==> src/rtl/char_transmitter_pkg.sv <==
// Shared definitions for the character link: FSM state encoding,
// character width and the constants also used by the far-end receiver.
package char_transmitter_pkg;

  typedef enum logic [1:0] {
    ST_IDLE  = 2'd0,
    ST_START = 2'd1,
    ST_DATA  = 2'd2,
    ST_STOP  = 2'd3
  } tx_state_e;

  localparam int CHAR_W               = 8;
  localparam int CHAR_SPACE           = 27;
  localparam int DEFAULT_CLKS_PER_BIT = 10417;

  // Width of a counter that must hold 0..n-1; never narrower than one bit.
  function automatic int cnt_width(input int n);
    return (n > 1) ? $clog2(n) : 1;
  endfunction

endpackage

==> src/rtl/char_fifo.sv <==
// Synchronous FIFO buffering characters between the Morse decoder and
// the serializer. Push is ignored when full, pop is ignored when empty.
// Read data is the entry at the read pointer (show-ahead).
module char_fifo #(
  parameter int DEPTH = 4,
  parameter int WIDTH = 8
) (
  input  logic             clk_i,
  input  logic             rst_n_i,
  input  logic             push_i,
  input  logic [WIDTH-1:0] data_i,
  input  logic             pop_i,
  output logic [WIDTH-1:0] data_o,
  output logic             full_o,
  output logic             empty_o
);

  localparam int AW = $clog2(DEPTH);

  logic [WIDTH-1:0] mem_q [DEPTH];
  logic [AW-1:0]    wr_ptr_q;
  logic [AW-1:0]    rd_ptr_q;
  logic [AW:0]      count_q;
  logic [AW:0]      count_d;
  logic             push_ok;
  logic             pop_ok;

  assign full_o  = (count_q == (AW+1)'(DEPTH));
  assign empty_o = (count_q == '0);
  assign push_ok = push_i & ~full_o;
  assign pop_ok  = pop_i & ~empty_o;
  assign data_o  = mem_q[rd_ptr_q];

  // Occupancy after this cycle's push and pop; a simultaneous pair cancels.
  always_comb begin
    count_d = count_q + {{AW{1'b0}}, push_ok} - {{AW{1'b0}}, pop_ok};
  end

  // Pointers wrap naturally at the power-of-two depth.
  always_ff @(posedge clk_i) begin
    if (!rst_n_i) begin
      wr_ptr_q <= '0;
      rd_ptr_q <= '0;
      count_q  <= '0;
    end else begin
      if (push_ok) wr_ptr_q <= wr_ptr_q + AW'(1);
      if (pop_ok)  rd_ptr_q <= rd_ptr_q + AW'(1);
      count_q <= count_d;
    end
  end

  // Storage array is data only and is not reset.
  always_ff @(posedge clk_i) begin
    if (push_ok) mem_q[wr_ptr_q] <= data_i;
  end

endmodule

==> src/rtl/char_transmitter.sv <==
// UART serializer feeding the XBee radio: 1 start bit, 8 data bits LSB
// first, stop bit(s), CLKS_PER_BIT clocks per bit, characters buffered in
// char_fifo. Build option CHAR_TX_STOP2_EN stretches the stop bit to two
// bit-times; back-to-back frames still follow with no idle gap.
module char_transmitter
  import char_transmitter_pkg::*;
#(
  parameter int CLKS_PER_BIT = DEFAULT_CLKS_PER_BIT,
  parameter int FIFO_DEPTH   = 4
) (
  input  logic              cclk,
  input  logic              rstb,
  input  logic [CHAR_W-1:0] char_in,
  input  logic              char_valid,
  output logic              char_ready,
  output logic              tx_out,
  output logic              busy
);

  localparam int               CNT_W    = cnt_width(CLKS_PER_BIT);
  localparam logic [CNT_W-1:0] CNT_LAST = CNT_W'(CLKS_PER_BIT - 1);

  tx_state_e         state_q;
  logic [CNT_W-1:0]  cyc_q;
  logic [2:0]        bit_idx_q;
  logic [CHAR_W-1:0] shift_q;
  logic              tx_q;

  logic              fifo_full;
  logic              fifo_empty;
  logic [CHAR_W-1:0] fifo_data;
  logic              bit_end;
  logic              last_stop;
  logic              pop;

  char_fifo #(
    .DEPTH (FIFO_DEPTH),
    .WIDTH (CHAR_W)
  ) u_fifo (
    .clk_i   (cclk),
    .rst_n_i (rstb),
    .push_i  (char_valid),
    .data_i  (char_in),
    .pop_i   (pop),
    .data_o  (fifo_data),
    .full_o  (fifo_full),
    .empty_o (fifo_empty)
  );

  assign bit_end = (cyc_q == CNT_LAST);

`ifdef CHAR_TX_STOP2_EN
  // bit_idx_q counts the stop bit-times: the frame ends on the second one.
  assign last_stop = bit_idx_q[0];
`else
  assign last_stop = 1'b1;
`endif

  // Pop when idle, or at the very end of the stop interval so the next
  // start bit follows the stop bit directly.
  assign pop = ~fifo_empty &
               ((state_q == ST_IDLE) |
                ((state_q == ST_STOP) & bit_end & last_stop));

  assign char_ready = ~fifo_full;
  assign busy       = (state_q != ST_IDLE) | ~fifo_empty;
  assign tx_out     = tx_q;

  // Frame sequencer; tx_q registers the current state's line level, so the
  // pin lags the state by one clock and never glitches.
  always_ff @(posedge cclk) begin
    if (!rstb) begin
      state_q   <= ST_IDLE;
      cyc_q     <= '0;
      bit_idx_q <= '0;
      tx_q      <= 1'b1;
    end else begin
      unique case (state_q)
        ST_IDLE: begin
          tx_q <= 1'b1;
          if (pop) begin
            state_q   <= ST_START;
            cyc_q     <= '0;
            bit_idx_q <= '0;
          end
        end
        ST_START: begin
          tx_q <= 1'b0;
          if (bit_end) begin
            state_q   <= ST_DATA;
            cyc_q     <= '0;
            bit_idx_q <= '0;
          end else begin
            cyc_q <= cyc_q + CNT_W'(1);
          end
        end
        ST_DATA: begin
          tx_q <= shift_q[bit_idx_q];
          if (bit_end) begin
            cyc_q <= '0;
            if (bit_idx_q == 3'd7) begin
              state_q   <= ST_STOP;
              bit_idx_q <= '0;
            end else begin
              bit_idx_q <= bit_idx_q + 3'd1;
            end
          end else begin
            cyc_q <= cyc_q + CNT_W'(1);
          end
        end
        ST_STOP: begin
          tx_q <= 1'b1;
          if (bit_end) begin
            cyc_q <= '0;
            if (!last_stop) begin
              bit_idx_q <= 3'd1;
            end else begin
              bit_idx_q <= '0;
              state_q   <= pop ? ST_START : ST_IDLE;
            end
          end else begin
            cyc_q <= cyc_q + CNT_W'(1);
          end
        end
        default: begin
          state_q <= ST_IDLE;
          tx_q    <= 1'b1;
        end
      endcase
    end
  end

  // Capture the popped character for serialisation.
  always_ff @(posedge cclk) begin
    if (pop) shift_q <= fifo_data;
  end

endmodule

==> config.mk <==
export PLATFORM = asap7
export DESIGN_NAME = char_transmitter
export DESIGN_NICKNAME = d
export VERILOG_FILES = /design/src/rtl/char_transmitter_pkg.sv /design/src/rtl/char_fifo.sv /design/src/rtl/char_transmitter.sv
export SDC_FILE = /design/constraint.sdc
export NUM_CORES = 1
export LEC_CHECK = 0
export ABC_AREA = 1
export BUFFER_PORTS_ARGS = -buffer_cell BUFx4_ASAP7_75t_R
export CORE_ASPECT_RATIO = 0.7
export CORE_MARGIN = 1.5
export CORE_UTILIZATION = 52
export CORNER = BC
export DETAILED_ROUTE_END_ITERATION = 8
export PLACE_DENSITY = 0.7
export SYNTH_ARGS = -nofsm -noshare
export SYNTH_HDL_FRONTEND = slang
export SYNTH_SLANG_ARGS = --single-unit
==> constraint.sdc <==
# times in ps, capacitances in fF
create_clock -name cclk -period 240 [get_ports cclk]
set_clock_uncertainty 10 [all_clocks]
set_input_delay 48 -clock cclk [delete_from_list [all_inputs] [get_ports cclk]]
set_output_delay 48 -clock cclk [all_outputs]
set_load 1 [all_outputs]
==> asap7_excerpts/config.mk <==
# Excerpt of asap7/config.mk
# A value set with ?= is a default, which the design's own settings replace.
export DONT_USE_CELLS          = *x1p*_ASAP7* *xp*_ASAP7*
export DONT_USE_CELLS          += SDF* ICG*
export IO_PLACER_H             ?= M4
export IO_PLACER_V             ?= M5
export PLACE_DENSITY ?= 0.60
export MIN_ROUTING_LAYER       ?= M2
export MIN_CLK_ROUTING_LAYER   ?= M4
export MAX_ROUTING_LAYER       ?= M7
==> asap7_excerpts/tech.lef <==
# Excerpt of asap7/lef/asap7_tech_1x_201209.lef
LAYER M2
  TYPE ROUTING ;
  DIRECTION HORIZONTAL ;
  WIDTH 0.018 ;
  PITCH 0.045 0.036 ;
END M2
LAYER M3
  TYPE ROUTING ;
  DIRECTION VERTICAL ;
  PITCH 0.036 ;
  WIDTH 0.018 ;
END M3
LAYER M4
  TYPE ROUTING ;
  DIRECTION HORIZONTAL ;
  PITCH 0.048 ;
  WIDTH 0.024 ;
END M4
LAYER M5
  TYPE ROUTING ;
  DIRECTION VERTICAL ;
  PITCH 0.048 ;
  WIDTH 0.024 ;
END M5
LAYER M6
  TYPE ROUTING ;
  DIRECTION HORIZONTAL ;
  PITCH 0.064 ;
  WIDTH 0.032 ;
END M6
LAYER M7
  TYPE ROUTING ;
  DIRECTION VERTICAL ;
  PITCH 0.064 ;
  WIDTH 0.032 ;
  TYPE ROUTING ;
  DIRECTION VERTICAL ;
END M7
# Excerpt of asap7/lef/asap7sc7p5t_28_R_1x_220121a.lef
SITE asap7sc7p5t
  CLASS CORE ;
  SIZE 0.054 BY 0.270 ;
END asap7sc7p5t
==> asap7_excerpts/setRC.tcl <==
# Excerpt of asap7/setRC.tcl
# Resistance in kohm and capacitance in fF, per um of wire. Final timing uses extracted values instead.
set_layer_rc -layer M2 -resistance 4.62311E-02 -capacitance 1.84542E-01
set_layer_rc -layer M3 -resistance 3.63251E-02 -capacitance 1.53955E-01
set_layer_rc -layer M4 -resistance 2.03083E-02 -capacitance 1.89434E-01
set_layer_rc -layer M5 -resistance 1.93005E-02 -capacitance 1.71593E-01
set_layer_rc -layer M6 -resistance 1.18619E-02 -capacitance 1.76146E-01
set_layer_rc -layer M7 -resistance 1.25311E-02 -capacitance 1.47030E-01
set_wire_rc -signal -resistance 3.23151E-02 -capacitance 1.73323E-01
set_wire_rc -clock -resistance 5.13971E-02 -capacitance 1.44549E-01
==> asap7_excerpts/cells.lib <==
/* Excerpt of the cell library that the flow read, with its values unchanged. Cells: for some kinds
   of gate, the type with the most instances after synthesis of the first run. Some cells of the
   worst setup path after synthesis of the first run are included. Some of that path's arcs have
   their delay table, in full. Units and nominal conditions, the same in each file, are given once.
   Everything else is left out. */
/* asap7/lib/NLDM/asap7sc7p5t_AO_RVT_FF_nldm_211120.lib.gz */
library (asap7sc7p5t_AO_RVT_FF_nldm_211120) {
  delay_model : table_lookup;
  capacitive_load_unit (1,ff);
  leakage_power_unit : "1pW";
  time_unit : "1ps";
  voltage_unit : "1V";
  nom_temperature : 0;
  nom_voltage : 0.77;
  operating_conditions (PVT_0P77V_0C) {
    process : 1;
    temperature : 0;
    voltage : 0.77;
  }
  lu_table_template (delay_template_7x7_x1) {
    variable_1 : input_net_transition;
    variable_2 : total_output_net_capacitance;
  }
  cell (AO21x1_ASAP7_75t_R) {
    area : 0.08748;
    leakage_power () {
      value : 82.0151;
    }
    pin (Y) {
      direction : output;
      function : "(A1 * A2) + (B)";
      max_capacitance : 46.08;
    }
    pin (A1) {
      direction : input;
      capacitance : 0.620008;
    }
    pin (A2) {
      direction : input;
      capacitance : 0.634173;
    }
    pin (B) {
      direction : input;
      capacitance : 0.634463;
    }
  }
  cell (AOI21x1_ASAP7_75t_R) {
    area : 0.11664;
    pin (Y) {
      direction : output;
      function : "(!A1 * !B) + (!A2 * !B)";
      max_capacitance : 23.04;
      timing () {
        related_pin : "A1";
        timing_sense : negative_unate;
        timing_type : combinational;
        cell_rise (delay_template_7x7_x1) {
          index_1 ("5, 10, 20, 40, 80, 160, 320");
          index_2 ("0.36, 0.72, 1.44, 2.88, 5.76, 11.52, 23.04");
          values ( \
            "5.96814, 7.00437, 8.97875, 12.7661, 20.1556, 34.7842, 63.9627", \
            "6.90835, 8.06032, 10.0689, 13.8955, 21.3279, 36.0135, 65.1987", \
            "8.19471, 9.52115, 11.8893, 16.1288, 23.6446, 38.3999, 67.5834", \
            "10.0914, 11.7436, 14.5985, 19.5889, 28.0893, 42.9824, 72.2318", \
            "12.8026, 14.9031, 18.5292, 24.7752, 35.0048, 51.9836, 82.2085", \
            "16.9301, 19.694, 24.4606, 32.3027, 45.0723, 65.3918, 100.019", \
            "23.0616, 26.7893, 33.0203, 43.1364, 59.5542, 85.3671, 126.967" \
          );
        }
      }
    }
    pin (A1) {
      direction : input;
      capacitance : 1.23979;
    }
    pin (A2) {
      direction : input;
      capacitance : 1.08977;
    }
    pin (B) {
      direction : input;
      capacitance : 1.24162;
    }
  }
}
/* asap7/lib/NLDM/asap7sc7p5t_SIMPLE_RVT_FF_nldm_211120.lib.gz */
library (asap7sc7p5t_SIMPLE_RVT_FF_nldm_250407) {
  lu_table_template (delay_template_7x7) {
    variable_1 : input_net_transition;
    variable_2 : total_output_net_capacitance;
  }
  cell (NAND2x1_ASAP7_75t_R) {
    area : 0.08748;
    pin (Y) {
      direction : output;
      function : "(!A) + (!B)";
      max_capacitance : 46.08;
      timing () {
        related_pin : "B";
        timing_sense : negative_unate;
        timing_type : combinational;
        cell_fall (delay_template_7x7) {
          index_1 ("5, 10, 20, 40, 80, 160, 320");
          index_2 ("0.72, 1.44, 2.88, 5.76, 11.52, 23.04, 46.08");
          values ( \
            "5.07962, 6.60964, 9.56679, 15.401, 26.994, 50.1675, 96.4414", \
            "6.2146, 8.04685, 11.0664, 16.9149, 28.5445, 51.6913, 98.0291", \
            "7.52647, 9.95867, 13.8238, 19.9753, 31.6101, 54.7895, 101.113", \
            "9.01385, 12.2779, 17.3905, 25.3686, 37.7962, 60.9974, 107.375", \
            "10.4924, 14.7092, 21.5665, 32.2384, 48.427, 73.4517, 119.847", \
            "11.2839, 16.9624, 26.0131, 40.2937, 61.8858, 94.5008, 144.766", \
            "10.0819, 17.6799, 29.8127, 48.5209, 77.6413, 121.129, 186.739" \
          );
        }
      }
    }
    pin (A) {
      direction : input;
      capacitance : 1.07898;
    }
    pin (B) {
      direction : input;
      capacitance : 1.08055;
    }
  }
  cell (NOR2x1_ASAP7_75t_R) {
    area : 0.08748;
    cell_leakage_power : 45.8729;
    leakage_power () {
      value : 45.8729;
    }
    pin (Y) {
      direction : output;
      function : "(!A * !B)";
      max_capacitance : 46.08;
    }
    pin (A) {
      direction : input;
      capacitance : 1.08944;
    }
    pin (B) {
      direction : input;
      capacitance : 1.10419;
    }
  }
}
/* asap7/lib/NLDM/asap7sc7p5t_SEQ_RVT_FF_nldm_220123.lib */
library (asap7sc7p5t_SEQ_RVT_FF_nldm_220123) {
  lu_table_template (delay_template_7x7) {
    variable_1 : input_net_transition;
    variable_2 : total_output_net_capacitance;
  }
  cell (DFFHQNx1_ASAP7_75t_R) {
    area : 0.2916;
    leakage_power () {
      value : 150.698;
    }
    pin (QN) {
      direction : output;
      function : "IQN";
      max_capacitance : 46.08;
      timing () {
        related_pin : "CLK";
        timing_sense : non_unate;
        timing_type : rising_edge;
        cell_rise (delay_template_7x7) {
          index_1 ("5, 10, 20, 40, 80, 160, 320");
          index_2 ("0.72, 1.44, 2.88, 5.76, 11.52, 23.04, 46.08");
          values ( \
            "33.7549, 37.0862, 42.5329, 51.6495, 67.6078, 98.0141, 158.312", \
            "35.3278, 38.6193, 44.0722, 53.2093, 69.1807, 99.5755, 159.863", \
            "37.8917, 41.225, 46.6707, 55.7888, 71.7458, 102.15, 162.447", \
            "41.5975, 44.9369, 50.3807, 59.4977, 75.4545, 105.863, 166.15", \
            "46.4214, 49.7606, 55.2055, 64.3239, 80.2705, 110.691, 170.977", \
            "52.6827, 56.0193, 61.4665, 70.5944, 86.5556, 116.977, 177.287", \
            "60.1412, 63.481, 68.9239, 78.0464, 94.0076, 124.42, 184.711" \
          );
        }
      }
    }
    pin (CLK) {
      direction : input;
      capacitance : 0.52201;
    }
    pin (D) {
      direction : input;
      capacitance : 0.62135;
    }
    ff (IQN,IQNN) {
      clocked_on : "CLK";
      next_state : "!D";
    }
  }
}
# The excerpt's cells in the synthesized netlist of the first run
[synth_cell_usage]
columns = ["cell_type", "n", "total_area_um2"]
rows = [
  ["DFFHQNx1", 67, 19.537],
  ["AO21x1", 48, 4.199],
  ["NOR2x1", 44, 3.849],
  ["NAND2x1", 35, 3.062],
  ["AOI21x1", 11, 1.283],
  ["types not in the excerpt (33)", 178, 17.350],
  ["all cells", 383, 49.280],
]

# Worst setup path after synthesis of the first run, arc by arc
# OpenSTA, ideal clock, no wires.
[synth_launch]
path_type = "reg2reg"
launch_clk_at_ps = 0.0
[synth_path_arcs]
columns = ["cell_type", "pins", "edge_in_out", "in_slew_ps", "fanout", "output_load_fF", "cell_delay_ps"]
rows = [
  ["DFFHQNx1", "CLK->QN", "rise->rise", 0.0, 5, 6.35, 51.7],
  ["INVx3", "A->Y", "rise->fall", 45.3, 1, 2.22, 9.4],
  ["NOR2x2", "B->Y", "fall->rise", 12.3, 2, 1.31, 7.7],
  ["AND3x1", "A->Y", "rise->rise", 10.6, 1, 1.08, 18.8],
  ["NAND2x1", "B->Y", "rise->fall", 11.4, 1, 1.22, 7.7],
  ["OAI21x1", "A1->Y", "fall->rise", 9.7, 10, 10.58, 34.3],
  ["NAND3x2", "A->Y", "rise->fall", 65.9, 3, 4.70, 17.7],
  ["INVx2", "A->Y", "fall->rise", 26.3, 2, 1.69, 9.7],
  ["OA21x2", "A1->Y", "rise->rise", 11.5, 1, 2.24, 19.1],
  ["FAx1", "B->CON", "rise->fall", 11.3, 2, 1.86, 18.7],
  ["AOI21x1", "A1->Y", "fall->rise", 31.6, 1, 0.64, 10.5],
  ["OA21x2", "B->Y", "rise->rise", 13.7, 1, 0.62, 16.3],
]
[synth_path_end]
arrival_ps = 221.6
required_time_ps = 214.9
setup_slack_ps = -6.7

==> impl_metrics.env, run 1 <==
export IMPL_total_of_fill_cells_in_the_finished_design=486
export IMPL_maxClockFrequency_ghz=4.28
export IMPL_setup_worst_path_start_class="flop"
export IMPL_hold_path_class="in -> reg"
export IMPL_die_width_microns=14.6
export IMPL_ctsRootBufferMaster="BUFx4_ASAP7_75t_R"
export IMPL_setup_tns_final_ps=0
export IMPL_wl_m3_microns=329
export IMPL_hold_buffers=0
export IMPL_hpwl_microns=591
export IMPL_post_route_drc_count=0
export IMPL_critical_path_endpoint_type="output pin"
export IMPL_min_delay_path_depth=2
export IMPL_critPathSlowestCell="DFFHQNx1_ASAP7_75t_R"
export IMPL_layout_area_overhead_vs_synth_pct=11.6
export IMPL_grt_max_degree=20
export IMPL_drive_above_1_share=0.307
export IMPL_yosysSeqAreaShare=0.396
export IMPL_drt_pass1_iter_count=2
export IMPL_critical_path_buf_inv_count=3
export IMPL_numCtsBuffers=9
export IMPL_design_final_nets=427
export IMPL_route_antenna_remaining_nets=0
export IMPL_synth_warnings=1
export IMPL_worst_path_largest_cell_delay_ps=41
export IMPL_mappedNetlistNets=395
export IMPL_ys_dominant_reg_cell="DFFHQNx1_ASAP7_75t_R"
export IMPL_clkLatencyLatePin_ps=47
export IMPL_timing_final_hold_violations=0
export IMPL_reg2regPathDepth=9
export IMPL_die_area_sq_um=163
export IMPL_syn_inst=383
export IMPL_cp_data_required_time_ps=182
export IMPL_routed_wl_microns=799
export IMPL_global_route_overflow_total=0
export IMPL_sequential_cell_area_sq_um=19.6
export IMPL_cpLargestDelayFamily="buffers and inverters"
export IMPL_setup_viol=0
export IMPL_ir_worst_vdd_uv=9240
export IMPL_routed_wl_per_cell_microns=1.67
export IMPL_power_density_cell_area_mw_per_mm2=40500
export IMPL_run_status="complete, no violations"
export IMPL_period_minus_slack_ps=234
export IMPL_critical_path_reg2reg_startpoint="state_q[0]$_SDFFE_PN0P_"
export IMPL_syn_avg_cell_area_sq_um=0.129
export IMPL_clk_transition_reported_paths_ps=17
export IMPL_m2_length_microns=388
export IMPL_routed_via_count=3235
export IMPL_rr_endpoint="u_fifo.count_q[1]$_SDFF_PN0_"
export IMPL_initial_core_util=0.542
export IMPL_timing_max_cap_violations=0
export IMPL_whs_endpoint="u_fifo.mem_q[1][4]$_DFFE_PP_"
export IMPL_place_port_buffers=13
export IMPL_fin_util=0.605
export IMPL_cellLeakagePower_uw=0.0344
export IMPL_m4WireLength_microns=63
export IMPL_synthesis_area_sq_um=49.3
export IMPL_regToRegSetupSlack_ps=11
export IMPL_commonest_non_fill_non_tap_cells_in_the_layout="DFFHQNx1_ASAP7_75t_R (66), AO21x1_ASAP7_75t_R (48), NOR2x1_ASAP7_75t_R (44)"
export IMPL_cell_internal_pwr_uw=1400
export IMPL_postLayoutSetupSlackWorst_ps=6.15
export IMPL_number_of_global_route_vias_before_repair=2885
export IMPL_total_power_uw=2220
export IMPL_global_placement_routability_congestion=0.540
export IMPL_numClockSinks=67
export IMPL_antenna_diode_count=0
export IMPL_timing_final_crit_share=0.974
export IMPL_p_switching_uw=822
export IMPL_critPathMaxFanout=10
export IMPL_htree_levels=3
export IMPL_drt_initial_drc_count=49
export IMPL_hold_path_startpoint="char_in[4]"
export IMPL_multi_input_comb_area_sq_um=26.7
export IMPL_worstPathArrival_ps=176
export IMPL_final_max_slew_viols=0
export IMPL_grt_pass1_wl_microns=1330
export IMPL_critical_path_cell_chain="BUFx3, AND2x4, AND3x4, INVx6, BUFx4"
export IMPL_avgViaCountPerCell=6.77
export IMPL_grt_util_all_layers=0.0638
export IMPL_setup_repair_after_global_routing_missed_its_margin="false"
export IMPL_critical_path_class="reg -> out"
export IMPL_synthArstFlopShare=0
export IMPL_std_cell_rows=29
export IMPL_die_height_microns=11.1
export IMPL_core_region_area_sq_um=90.9
export IMPL_cts_tree="built"
export IMPL_pin_slew_with_the_least_headroom_to_its_limit_ps=80.9
export IMPL_pwr_share_seq=0.364
export IMPL_pin_count=14
export IMPL_cts_path_max_buffers=2
export IMPL_relSlewSlack=0.747
export IMPL_switching_share=0.369
export IMPL_yosysUniqueCellTypes=38
export IMPL_crit_path_start="state_q[0]$_SDFFE_PN0P_"
export IMPL_placement_setup_worst_slack_ps=12.0
export IMPL_synth_seq_cells=67
export IMPL_combinational_cell_fraction_of_total_power=0.494
export IMPL_power_share_clock=0.142
export IMPL_most_frequent_standard_cell_in_the_layout_excluding_fill_and_tap_cells="DFFHQNx1_ASAP7_75t_R"
-- worst max path at each step --
stage	to	slack (ps)	depth (start not counted)
5_1_grt	busy	0.6	5
6_report	busy	6	5
3_3_place_gp	u_fifo.count_q[2]$_SDFF_PN0_	16	9
4_1_cts	busy	3	5
2_1_floorplan	u_fifo.count_q[1]$_SDFF_PN0_	-2	10
3_5_place_dp	u_fifo.count_q[2]$_SDFF_PN0_	12	9
-- cells in the mapped netlist, drive strengths merged (2+ instances only) --
cell type,count,area share
AND2,15,0.029
AND3,18,0.034
AND4,3,0.0065
AO21,49,0.087
AO22,2,0.0053
AO32,3,0.0071
AOI21,11,0.026
BUF,13,0.023
DFFHQN,67,0.40
INV,45,0.043
NAND2,41,0.080
NAND3,5,0.024
NOR2,49,0.093
OA21,30,0.062
OA211,5,0.012
OAI21,16,0.038
OR2,2,0.0053
XNOR2,2,0.0065
-- power by group through the flow --
stage | logic (uW) | registers (uW) | clock network [uW]
floorplan | 945 | 825 | 0
global placement | 1060 | 829 | 0
detailed placement | 1070 | 829 | 0
CTS | 1090 | 811 | 320
global route | 1150 | 819 | 332
finish | 1100 | 810 | 316
-- stage by stage --
stage | area (sq um) | instances | hold slack, ps
after CTS | 54.8 | 477 | 10.0
after detailed placement | 52.7 | 458 | 33.6
after global placement | 52.7 | 458 | 33.8
after floorplan | 49.3 | 383 | 31.6
after global routing | 55.0 | 478 | 8.15
final | 55.0 | 478 | 11.3
-- registers in the layout, indices dropped and copies added, names as in the netlist --
| name | flops |
|---|---|
| u_fifo.rd_ptr_q | 2 |
| cyc_q | 14 |
| state_q | 2 |
| tx_out | 1 |
| u_fifo.count_q | 3 |
| u_fifo.mem_q | 32 |
| shift_q | 8 |
| u_fifo.wr_ptr_q | 2 |
| bit_idx_q | 3 |
-- final cells by class --
| type | instances | share of cell area |
|---|---|---|
| multi-input cells | 258 | 0.485 |
| flip-flops and latches | 67 | 0.356 |
| repair buffers | 34 | 0.0575 |
| inverters | 45 | 0.0387 |
| clock buffers | 16 | 0.0321 |
| well taps | 58 | 0.0308 |
-- worst register-to-register path, delay by kind of cell, from the launching register on --
kind	cells	stage delay, ps
XOR/XNOR	1	26
AND/OR/NAND/NOR	3	46
flip-flops	1	41
adder cells (fa/ha/maj)	1	39
buffers and inverters	3	39
AO/OA/AOI/OAI	1	20
-- routing by layer --
metal,track usage,up-vias,share of wire
M1,-,1322,-
M2,0.165,1781,0.49
M3,0.105,116,0.41
M4,0.0249,16,0.079
M5,0.0181,0,0.023
M6,0,0,0
M7,0,-,0
-- what timing repair did --
item / 4_1_cts / 5_1_grt
endpoints found under the setup margin: 1 / 1
endpoints found under the hold margin: 0 / 0
setup buffers: 3 / 1
pin swaps: 0 / 0
gates resized for setup: 2 / 2
-- kinds of logic (layout without fill, tap and decap cells) --
kind of cell / count (synthesis) / count (layout) / synth area share
AOI/OAI and AO/OA: 118 / 118 / 0.244
xor gates and xnor gates: 3 / 3 / 0.00976
adders and majority gates: 1 / 1 / 0.00414
buffers and inverters: 58 / 95 / 0.0657
DFF: 67 / 67 / 0.396
and+or+nand+nor: 136 / 136 / 0.280
Note: power is estimated with default switching activity, not from simulation.
==> inputs of run 2 (changes only) <==
--- a/config.mk
+++ b/config.mk
@@ -12,7 +12,7 @@
 export CORE_UTILIZATION = 52
 export CORNER = BC
 export DETAILED_ROUTE_END_ITERATION = 8
-export PLACE_DENSITY = 0.7
+export PLACE_DENSITY = 0.67
 export SYNTH_ARGS = -nofsm -noshare
 export SYNTH_HDL_FRONTEND = slang
 export SYNTH_SLANG_ARGS = --single-unit
==> constraint.sdc (replaced) <==
# times in ps, capacitances in fF
create_clock -name cclk -period 287 [get_ports cclk]
set_clock_uncertainty 10 [all_clocks]
set_input_delay 57.4 -clock cclk [delete_from_list [all_inputs] [get_ports cclk]]
set_output_delay 57.4 -clock cclk [all_outputs]
set_load 1 [all_outputs]
==> run 2 against run 1 <==
  * Hold slack better by 8.9 ps
  * Critical path depth is 1 lower
  * Final area down 3.0%
  * Global-route usage shrank 0.15 points
  * Sequential share of layout area rose by 1.1 points
  * Combinational power decreased by 24%
  * Power fell by 18%
  * Register-to-register slack gained 36 ps
  * Utilization is 1.8 points lower
==> impl_metrics.env, run 2 (synthesis results as in run 1) <==
export IMPL_min_delay_path_depth=2
export IMPL_commonest_non_fill_non_tap_cells_in_the_layout="DFFHQNx1_ASAP7_75t_R (67), AO21x1_ASAP7_75t_R (48), NOR2x1_ASAP7_75t_R (44)"
export IMPL_whs_endpoint="u_fifo.mem_q[3][0]$_DFFE_PP_"
export IMPL_die_area_sq_um=163
export IMPL_htree_levels=3
export IMPL_number_of_global_route_vias_before_repair=2783
export IMPL_rr_endpoint="u_fifo.count_q[1]$_SDFF_PN0_"
export IMPL_setup_viol=0
export IMPL_drive_above_1_share=0.272
export IMPL_total_of_fill_cells_in_the_finished_design=513
export IMPL_crit_path_start="u_fifo.count_q[0]$_SDFF_PN0_"
export IMPL_gr_usage_m2=0.167
export IMPL_ctsRootBufferMaster="BUFx4_ASAP7_75t_R"
export IMPL_registers_top_by_ff_count="u_fifo.mem_q"
export IMPL_setup_repair_after_global_routing_missed_its_margin="false"
export IMPL_power_density_cell_area_mw_per_mm2=34100
export IMPL_layout_area_overhead_vs_synth_pct=8.23
export IMPL_placedCellCount=443
export IMPL_grt_util_all_layers=0.0623
export IMPL_critical_path_reg2reg_startpoint="state_q[1]$_SDFFE_PN0P_"
export IMPL_final_max_slew_viols=0
export IMPL_post_route_drc_count=0
export IMPL_m3_usage=0.0966
export IMPL_routed_via_count=3110
export IMPL_routed_wl_microns=768
export IMPL_timing_final_crit_share=0.936
export IMPL_maxClockFrequency_ghz=3.72
export IMPL_hpwl_microns=571
export IMPL_global_route_overflow_total=0
export IMPL_timing_max_cap_violations=0
export IMPL_numClockSinks=67
export IMPL_relSlewSlack=0.684
export IMPL_grt_pass1_wl_microns=1310
export IMPL_drt_pass1_iter_count=2
export IMPL_use_m4=0.0278
export IMPL_hold_buffers=0
export IMPL_regToRegSetupSlack_ps=47
export IMPL_clkLatencyLatePin_ps=47
export IMPL_avgViaCountPerCell=6.78
export IMPL_globalRoute_busiestLayer="M2"
export IMPL_most_frequent_standard_cell_in_the_layout_excluding_fill_and_tap_cells="DFFHQNx1_ASAP7_75t_R"
export IMPL_global_placement_routability_congestion=0.527
export IMPL_run_status="complete, no violations"
export IMPL_routed_wl_per_cell_microns=1.67
export IMPL_cellLeakagePower_uw=0.0324
export IMPL_critical_path_class="reg -> out"
export IMPL_cts_resized=0
export IMPL_setup_worst_path_start_class="flop"
export IMPL_std_cell_rows=29
export IMPL_period_minus_slack_ps=269
export IMPL_initial_core_util=0.542
export IMPL_drt_initial_drc_count=65
export IMPL_die_height_microns=11.1
export IMPL_critPathMaxFanout=10
export IMPL_grt_max_degree=20
export IMPL_numCtsBuffers=9
export IMPL_design_final_nets=408
export IMPL_route_antenna_remaining_nets=0
export IMPL_place_port_buffers=13
export IMPL_timing_final_hold_violations=0
export IMPL_clk_transition_reported_paths_ps=17
export IMPL_hold_path_class="in -> reg"
export IMPL_largest_register_ff_count=32
export IMPL_ir_worst_vdd_uv=6690
export IMPL_pin_slew_with_the_least_headroom_to_its_limit_ps=101
export IMPL_post_cts_setup_repair_buffer_count=0
export IMPL_core_region_area_sq_um=90.9
export IMPL_cp_data_required_time_ps=220
export IMPL_setup_tns_final_ps=0
export IMPL_stdcell_count=459
export IMPL_critical_path_endpoint_type="output pin"
export IMPL_cts_path_max_buffers=2
export IMPL_worstPathArrival_ps=201
export IMPL_hold_path_startpoint="char_in[0]"
export IMPL_die_width_microns=14.6
export IMPL_pin_count=14
export IMPL_antenna_diode_count=0
export IMPL_biggestRegsByFlops="u_fifo.mem_q x32, cyc_q x14, shift_q x8"
export IMPL_cts_tree="built"
export IMPL_reg2regPathDepth=8
## run 2: worst max path at each step
stage,slack [ps],end
4_1_cts,5,busy
3_3_place_gp,48,u_fifo.count_q[1]$_SDFF_PN0_
3_5_place_dp,44,u_fifo.count_q[1]$_SDFF_PN0_
5_1_grt,9,busy
6_report,18,busy
2_1_floorplan,40,u_fifo.count_q[2]$_SDFF_PN0_
## run 2: stage by stage
step / power, uW / hold WS (ps) / setup WS, ps / util / instance area [sq um]
finish: 1820 / 20.2 / 18.3 / 0.587 / 53.3
global route: 1890 / 17.8 / 9.26 / 0.587 / 53.3
CTS: 1830 / 18.6 / 5.35 / 0.587 / 53.3
detailed placement: 1540 / 34.6 / 44.1 / 0.565 / 51.4
global placement: 1540 / 33.7 / 48.1 / 0.565 / 51.4
floorplan: 1480 / 31.6 / 40.3 / - / 49.3
## run 2: power by group
group          internal, uW  leakage (uW)  switching (uW)
clock                   158       0.00159             130
sequential              591        0.0103             103
combinational           390        0.0205             446
total                  1140        0.0324             679
## run 2: layout make-up
type                            count  area [sq um]  area share
Clock buffer                       14          1.82      0.0342
Clock inverter                      2         0.146     0.00273
Inverter                           45          2.11      0.0396
Multi-Input combinational cell    258          26.5       0.497
Sequential cell                    67          19.5       0.366
Tap cell                           58          1.69      0.0317
Timing Repair Buffer               15          1.50      0.0282
## run 2: worst max-delay path, stage by stage, from the launching register on
cell	delay, ps
DFFHQNx1_ASAP7_75t_R	54
AND2x2_ASAP7_75t_R	23
AND3x2_ASAP7_75t_R	35
INVx5_ASAP7_75t_R	15
BUFx4_ASAP7_75t_R	24
## run 2: per-layer routing
| layer | routed length (microns) | part of all wire | vias to the layer above |
|---|---|---|---|
| M1 | - | - | 1283 |
| M2 | 388 | 0.51 | 1697 |
| M3 | 302 | 0.39 | 116 |
| M4 | 63 | 0.082 | 14 |
| M5 | 14 | 0.018 | 0 |
| M6 | 0 | 0 | 0 |
| M7 | 0 | 0 | - |
==> inputs of run 3 (changes only) <==
--- a/config.mk
+++ b/config.mk
@@ -5,13 +5,14 @@
 export SDC_FILE = /design/constraint.sdc
 export NUM_CORES = 1
 export LEC_CHECK = 0
-export ABC_AREA = 1
 export BUFFER_PORTS_ARGS = -buffer_cell BUFx4_ASAP7_75t_R
 export CORE_ASPECT_RATIO = 0.7
 export CORE_MARGIN = 1.5
 export CORE_UTILIZATION = 52
 export CORNER = BC
 export DETAILED_ROUTE_END_ITERATION = 8
+export GPL_TIMING_DRIVEN = 0
+export HOLD_SLACK_MARGIN = 2.0
 export PLACE_DENSITY = 0.67
 export SYNTH_ARGS = -nofsm -noshare
 export SYNTH_HDL_FRONTEND = slang
==> run 3 against run 2 <==
  * Hold slack improved by 0.20 ps
  * Combinational power is 1% lower
  * Final area is 3.1% lower
  * Sequential cell count did not move
  * Synthesized cell count decreased by 4.4%
  * Final cell count down 1.5%
==> impl_metrics.env, run 3 <==
export IMPL_yosys_area_top_type_share=0.419
export IMPL_cp_data_required_time_ps=316
export IMPL_ir_worst_vdd_uv=11700
export IMPL_synth_warnings=1
export IMPL_maxClockFrequency_ghz=3.57
export IMPL_layout_area_overhead_vs_synth_pct=10.8
export IMPL_pin_count=14
export IMPL_drt_pass1_iter_count=3
export IMPL_dpl_instance_area_sq_um=49.6
export IMPL_largest_register_ff_count=32
export IMPL_power_share_clock=0.154
export IMPL_global_placement_routability_congestion=0.538
export IMPL_setup_repair_after_global_routing_missed_its_margin="false"
export IMPL_final_max_slew_viols=0
export IMPL_reg2regPathDepth=10
export IMPL_synthArstFlopShare=0
export IMPL_switching_share=0.329
export IMPL_post_route_drc_count=0
export IMPL_timing_max_cap_violations=0
export IMPL_initial_core_util=0.546
export IMPL_fin_util=0.605
export IMPL_synthesis_area_sq_um=46.6
export IMPL_synth_largest_area_cell="DFFHQNx1_ASAP7_75t_R"
export IMPL_setup_tns_final_ps=0
export IMPL_critical_path_class="reg -> reg"
export IMPL_core_region_area_sq_um=85.3
export IMPL_placement_setup_worst_slack_ps=-3.67
export IMPL_cellLeakagePower_uw=0.0328
export IMPL_grt_util_all_layers=0.0666
export IMPL_pin_slew_with_the_least_headroom_to_its_limit_ps=78.4
export IMPL_antenna_diode_count=0
export IMPL_critical_path_endpoint_type="flop"
export IMPL_numCtsBuffers=9
export IMPL_p_switching_uw=592
export IMPL_setup_worst_path_start_class="flop"
export IMPL_std_cell_rows=28
export IMPL_number_of_global_route_vias_before_repair=2719
export IMPL_regToRegSetupSlack_ps=7
export IMPL_cts_tree="built"
export IMPL_registers_top_by_ff_count="u_fifo.mem_q"
export IMPL_timing_final_crit_share=0.977
export IMPL_die_height_microns=10.9
export IMPL_avgViaCountPerCell=6.92
export IMPL_min_delay_path_depth=2
export IMPL_post_synth_top_count_cell="DFFHQNx1_ASAP7_75t_R"
export IMPL_synth_area_leaders="DFFHQNx1_ASAP7_75t_R (42%), AO21x1_ASAP7_75t_R (9.9%), NOR2x1_ASAP7_75t_R (6.6%)"
export IMPL_fin_area_sq_um=51.7
export IMPL_setup_viol=0
export IMPL_grt_max_degree=12
export IMPL_cell_internal_pwr_uw=1210
export IMPL_ys_dominant_reg_cell="DFFHQNx1_ASAP7_75t_R"
export IMPL_most_frequent_standard_cell_in_the_layout_excluding_fill_and_tap_cells="DFFHQNx1_ASAP7_75t_R"
export IMPL_biggestRegsByFlops="u_fifo.mem_q x32, cyc_q x14, shift_q x8"
export IMPL_relSlewSlack=0.755
export IMPL_post_synth_most_frequent_cells="DFFHQNx1_ASAP7_75t_R (67), AO21x1_ASAP7_75t_R (53), NOR2x1_ASAP7_75t_R (35)"
export IMPL_yosysSeqAreaShare=0.419
export IMPL_die_width_microns=14.3
export IMPL_period_minus_slack_ps=280
export IMPL_syn_inst=366
export IMPL_numClockSinks=67
export IMPL_ctsRootBufferMaster="BUFx4_ASAP7_75t_R"
export IMPL_htree_levels=3
export IMPL_place_port_buffers=13
export IMPL_whs_endpoint="u_fifo.mem_q[1][6]$_DFFE_PP_"
export IMPL_pwr_share_seq=0.389
export IMPL_routed_wl_microns=839
export IMPL_cts_path_max_buffers=2
export IMPL_clk_transition_reported_paths_ps=17
export IMPL_drive_above_1_share=0.333
export IMPL_commonest_non_fill_non_tap_cells_in_the_layout="DFFHQNx1_ASAP7_75t_R (67), AO21x1_ASAP7_75t_R (53), NOR2x1_ASAP7_75t_R (35)"
export IMPL_die_area_sq_um=156
export IMPL_clkLatencyLatePin_ps=47
export IMPL_postLayoutSetupSlackWorst_ps=6.53
export IMPL_critical_path_reg2reg_startpoint="cyc_q[4]$_SDFFE_PN0P_"
export IMPL_rr_endpoint="u_fifo.count_q[2]$_SDFF_PN0_"
export IMPL_total_of_fill_cells_in_the_finished_design=470
export IMPL_syn_avg_cell_area_sq_um=0.127
export IMPL_routed_wl_per_cell_microns=1.86
export IMPL_worstPathArrival_ps=309
export IMPL_timing_final_hold_violations=0
export IMPL_hold_path_class="in -> reg"
export IMPL_routed_via_count=3128
export IMPL_hold_buffers=0
export IMPL_power_density_cell_area_mw_per_mm2=34800
export IMPL_mappedNetlistNets=378
export IMPL_run_status="complete, no violations"
export IMPL_combinational_cell_fraction_of_total_power=0.458
export IMPL_global_route_overflow_total=0
export IMPL_design_final_nets=403
export IMPL_hold_path_startpoint="char_in[6]"
export IMPL_yosysUniqueCellTypes=28
export IMPL_total_power_uw=1800
export IMPL_hpwl_microns=600
export IMPL_route_antenna_remaining_nets=0
export IMPL_drt_initial_drc_count=46
export IMPL_critPathMaxFanout=10
export IMPL_grt_pass1_wl_microns=1330
export IMPL_synth_seq_cells=67
[run 3: worst max-delay path by stage]
stage	from	end	slack (ps)	cells after the start
final	cyc_q[4]$_SDFFE_PN0P_	u_fifo.count_q[2]$_SDFF_PN0_	7	10
after global routing	cyc_q[7]$_SDFFE_PN0P_	u_fifo.count_q[2]$_SDFF_PN0_	0.6	10
after CTS	cyc_q[4]$_SDFFE_PN0P_	u_fifo.count_q[2]$_SDFF_PN0_	0.1	10
after detailed placement	cyc_q[13]$_SDFFE_PN0P_	u_fifo.count_q[2]$_SDFF_PN0_	-4	10
after global placement	cyc_q[13]$_SDFFE_PN0P_	u_fifo.count_q[2]$_SDFF_PN0_	-4	10
after floorplan	cyc_q[4]$_SDFFE_PN0P_	u_fifo.count_q[2]$_SDFF_PN0_	13	10
[run 3: routing by layer]
| metal | vias up | share of wire | wire [microns] | GRT usage |
|---|---|---|---|---|
| M1 | 1281 | - | - | - |
| M2 | 1715 | 0.51 | 426 | 0.180 |
| M3 | 114 | 0.40 | 333 | 0.102 |
| M4 | 18 | 0.074 | 62 | 0.0288 |
| M5 | 0 | 0.019 | 16 | 0.0175 |
| M6 | 0 | 0 | 0 | 0 |
| M7 | - | 0 | 0 | 0 |
[run 3: power groups by stage]
stage / Sequential, uW / Combinational (uW) / Clock [uW]
2_1_floorplan: 703 / 737 / 0
3_3_place_gp: 712 / 817 / 0
3_5_place_dp: 712 / 821 / 0
4_1_cts: 699 / 824 / 279
5_1_grt: 706 / 861 / 290
6_report: 699 / 823 / 277
[run 3: final cells by class]
cell class                 instances  area (sq um)  share of cell area
sequential                        67          19.5               0.378
tap                               56          1.63              0.0316
inverter                          33          1.44              0.0279
clock buffer                      14          1.69              0.0327
clock inverter                     2         0.175             0.00339
multi-input combinational        247          24.3               0.470
timing repair buffer              14          1.41              0.0274
buffer                            19          1.47              0.0285
[run 3: through the flow]
| stage | hold WS (ps) | std cells |
|---|---|---|
| 2_1_floorplan | 24.7 | 366 |
| 3_3_place_gp | 26.1 | 435 |
| 3_5_place_dp | 26.5 | 435 |
| 4_1_cts | 19.4 | 452 |
| 5_1_grt | 18.2 | 452 |
| 6_report | 20.4 | 452 |
[run 3: cells by family after synthesis]
logic type	count (synthesis)	synth area share
adder cells (fa/ha/maj)	1	0.00438
AND/OR/NAND/NOR	136	0.266
AO/OA/AOI/OAI	101	0.217
XOR/XNOR	9	0.0310
flip-flops	67	0.419
buffers and inverters	52	0.0625
[run 3: worst max-delay path, cell delays in order (launching register included)]
cell and delay, ps:
DFFHQNx1_ASAP7_75t_R 48, NOR2x1_ASAP7_75t_R 11, AND5x1_ASAP7_75t_R 39, AND3x4_ASAP7_75t_R 26, OA21x2_ASAP7_75t_R 18, BUFx2_ASAP7_75t_R 23, NAND2x1_ASAP7_75t_R 13, FAx1_ASAP7_75t_R 19
XNOR2x2_ASAP7_75t_R 29, XNOR2x2_ASAP7_75t_R 20, AND2x2_ASAP7_75t_R 14
[run 3: repair_timing]
item	4_1_cts	5_1_grt
setup buffers	1	0
resized for setup	0	2
endpoints found under the setup margin	1	1
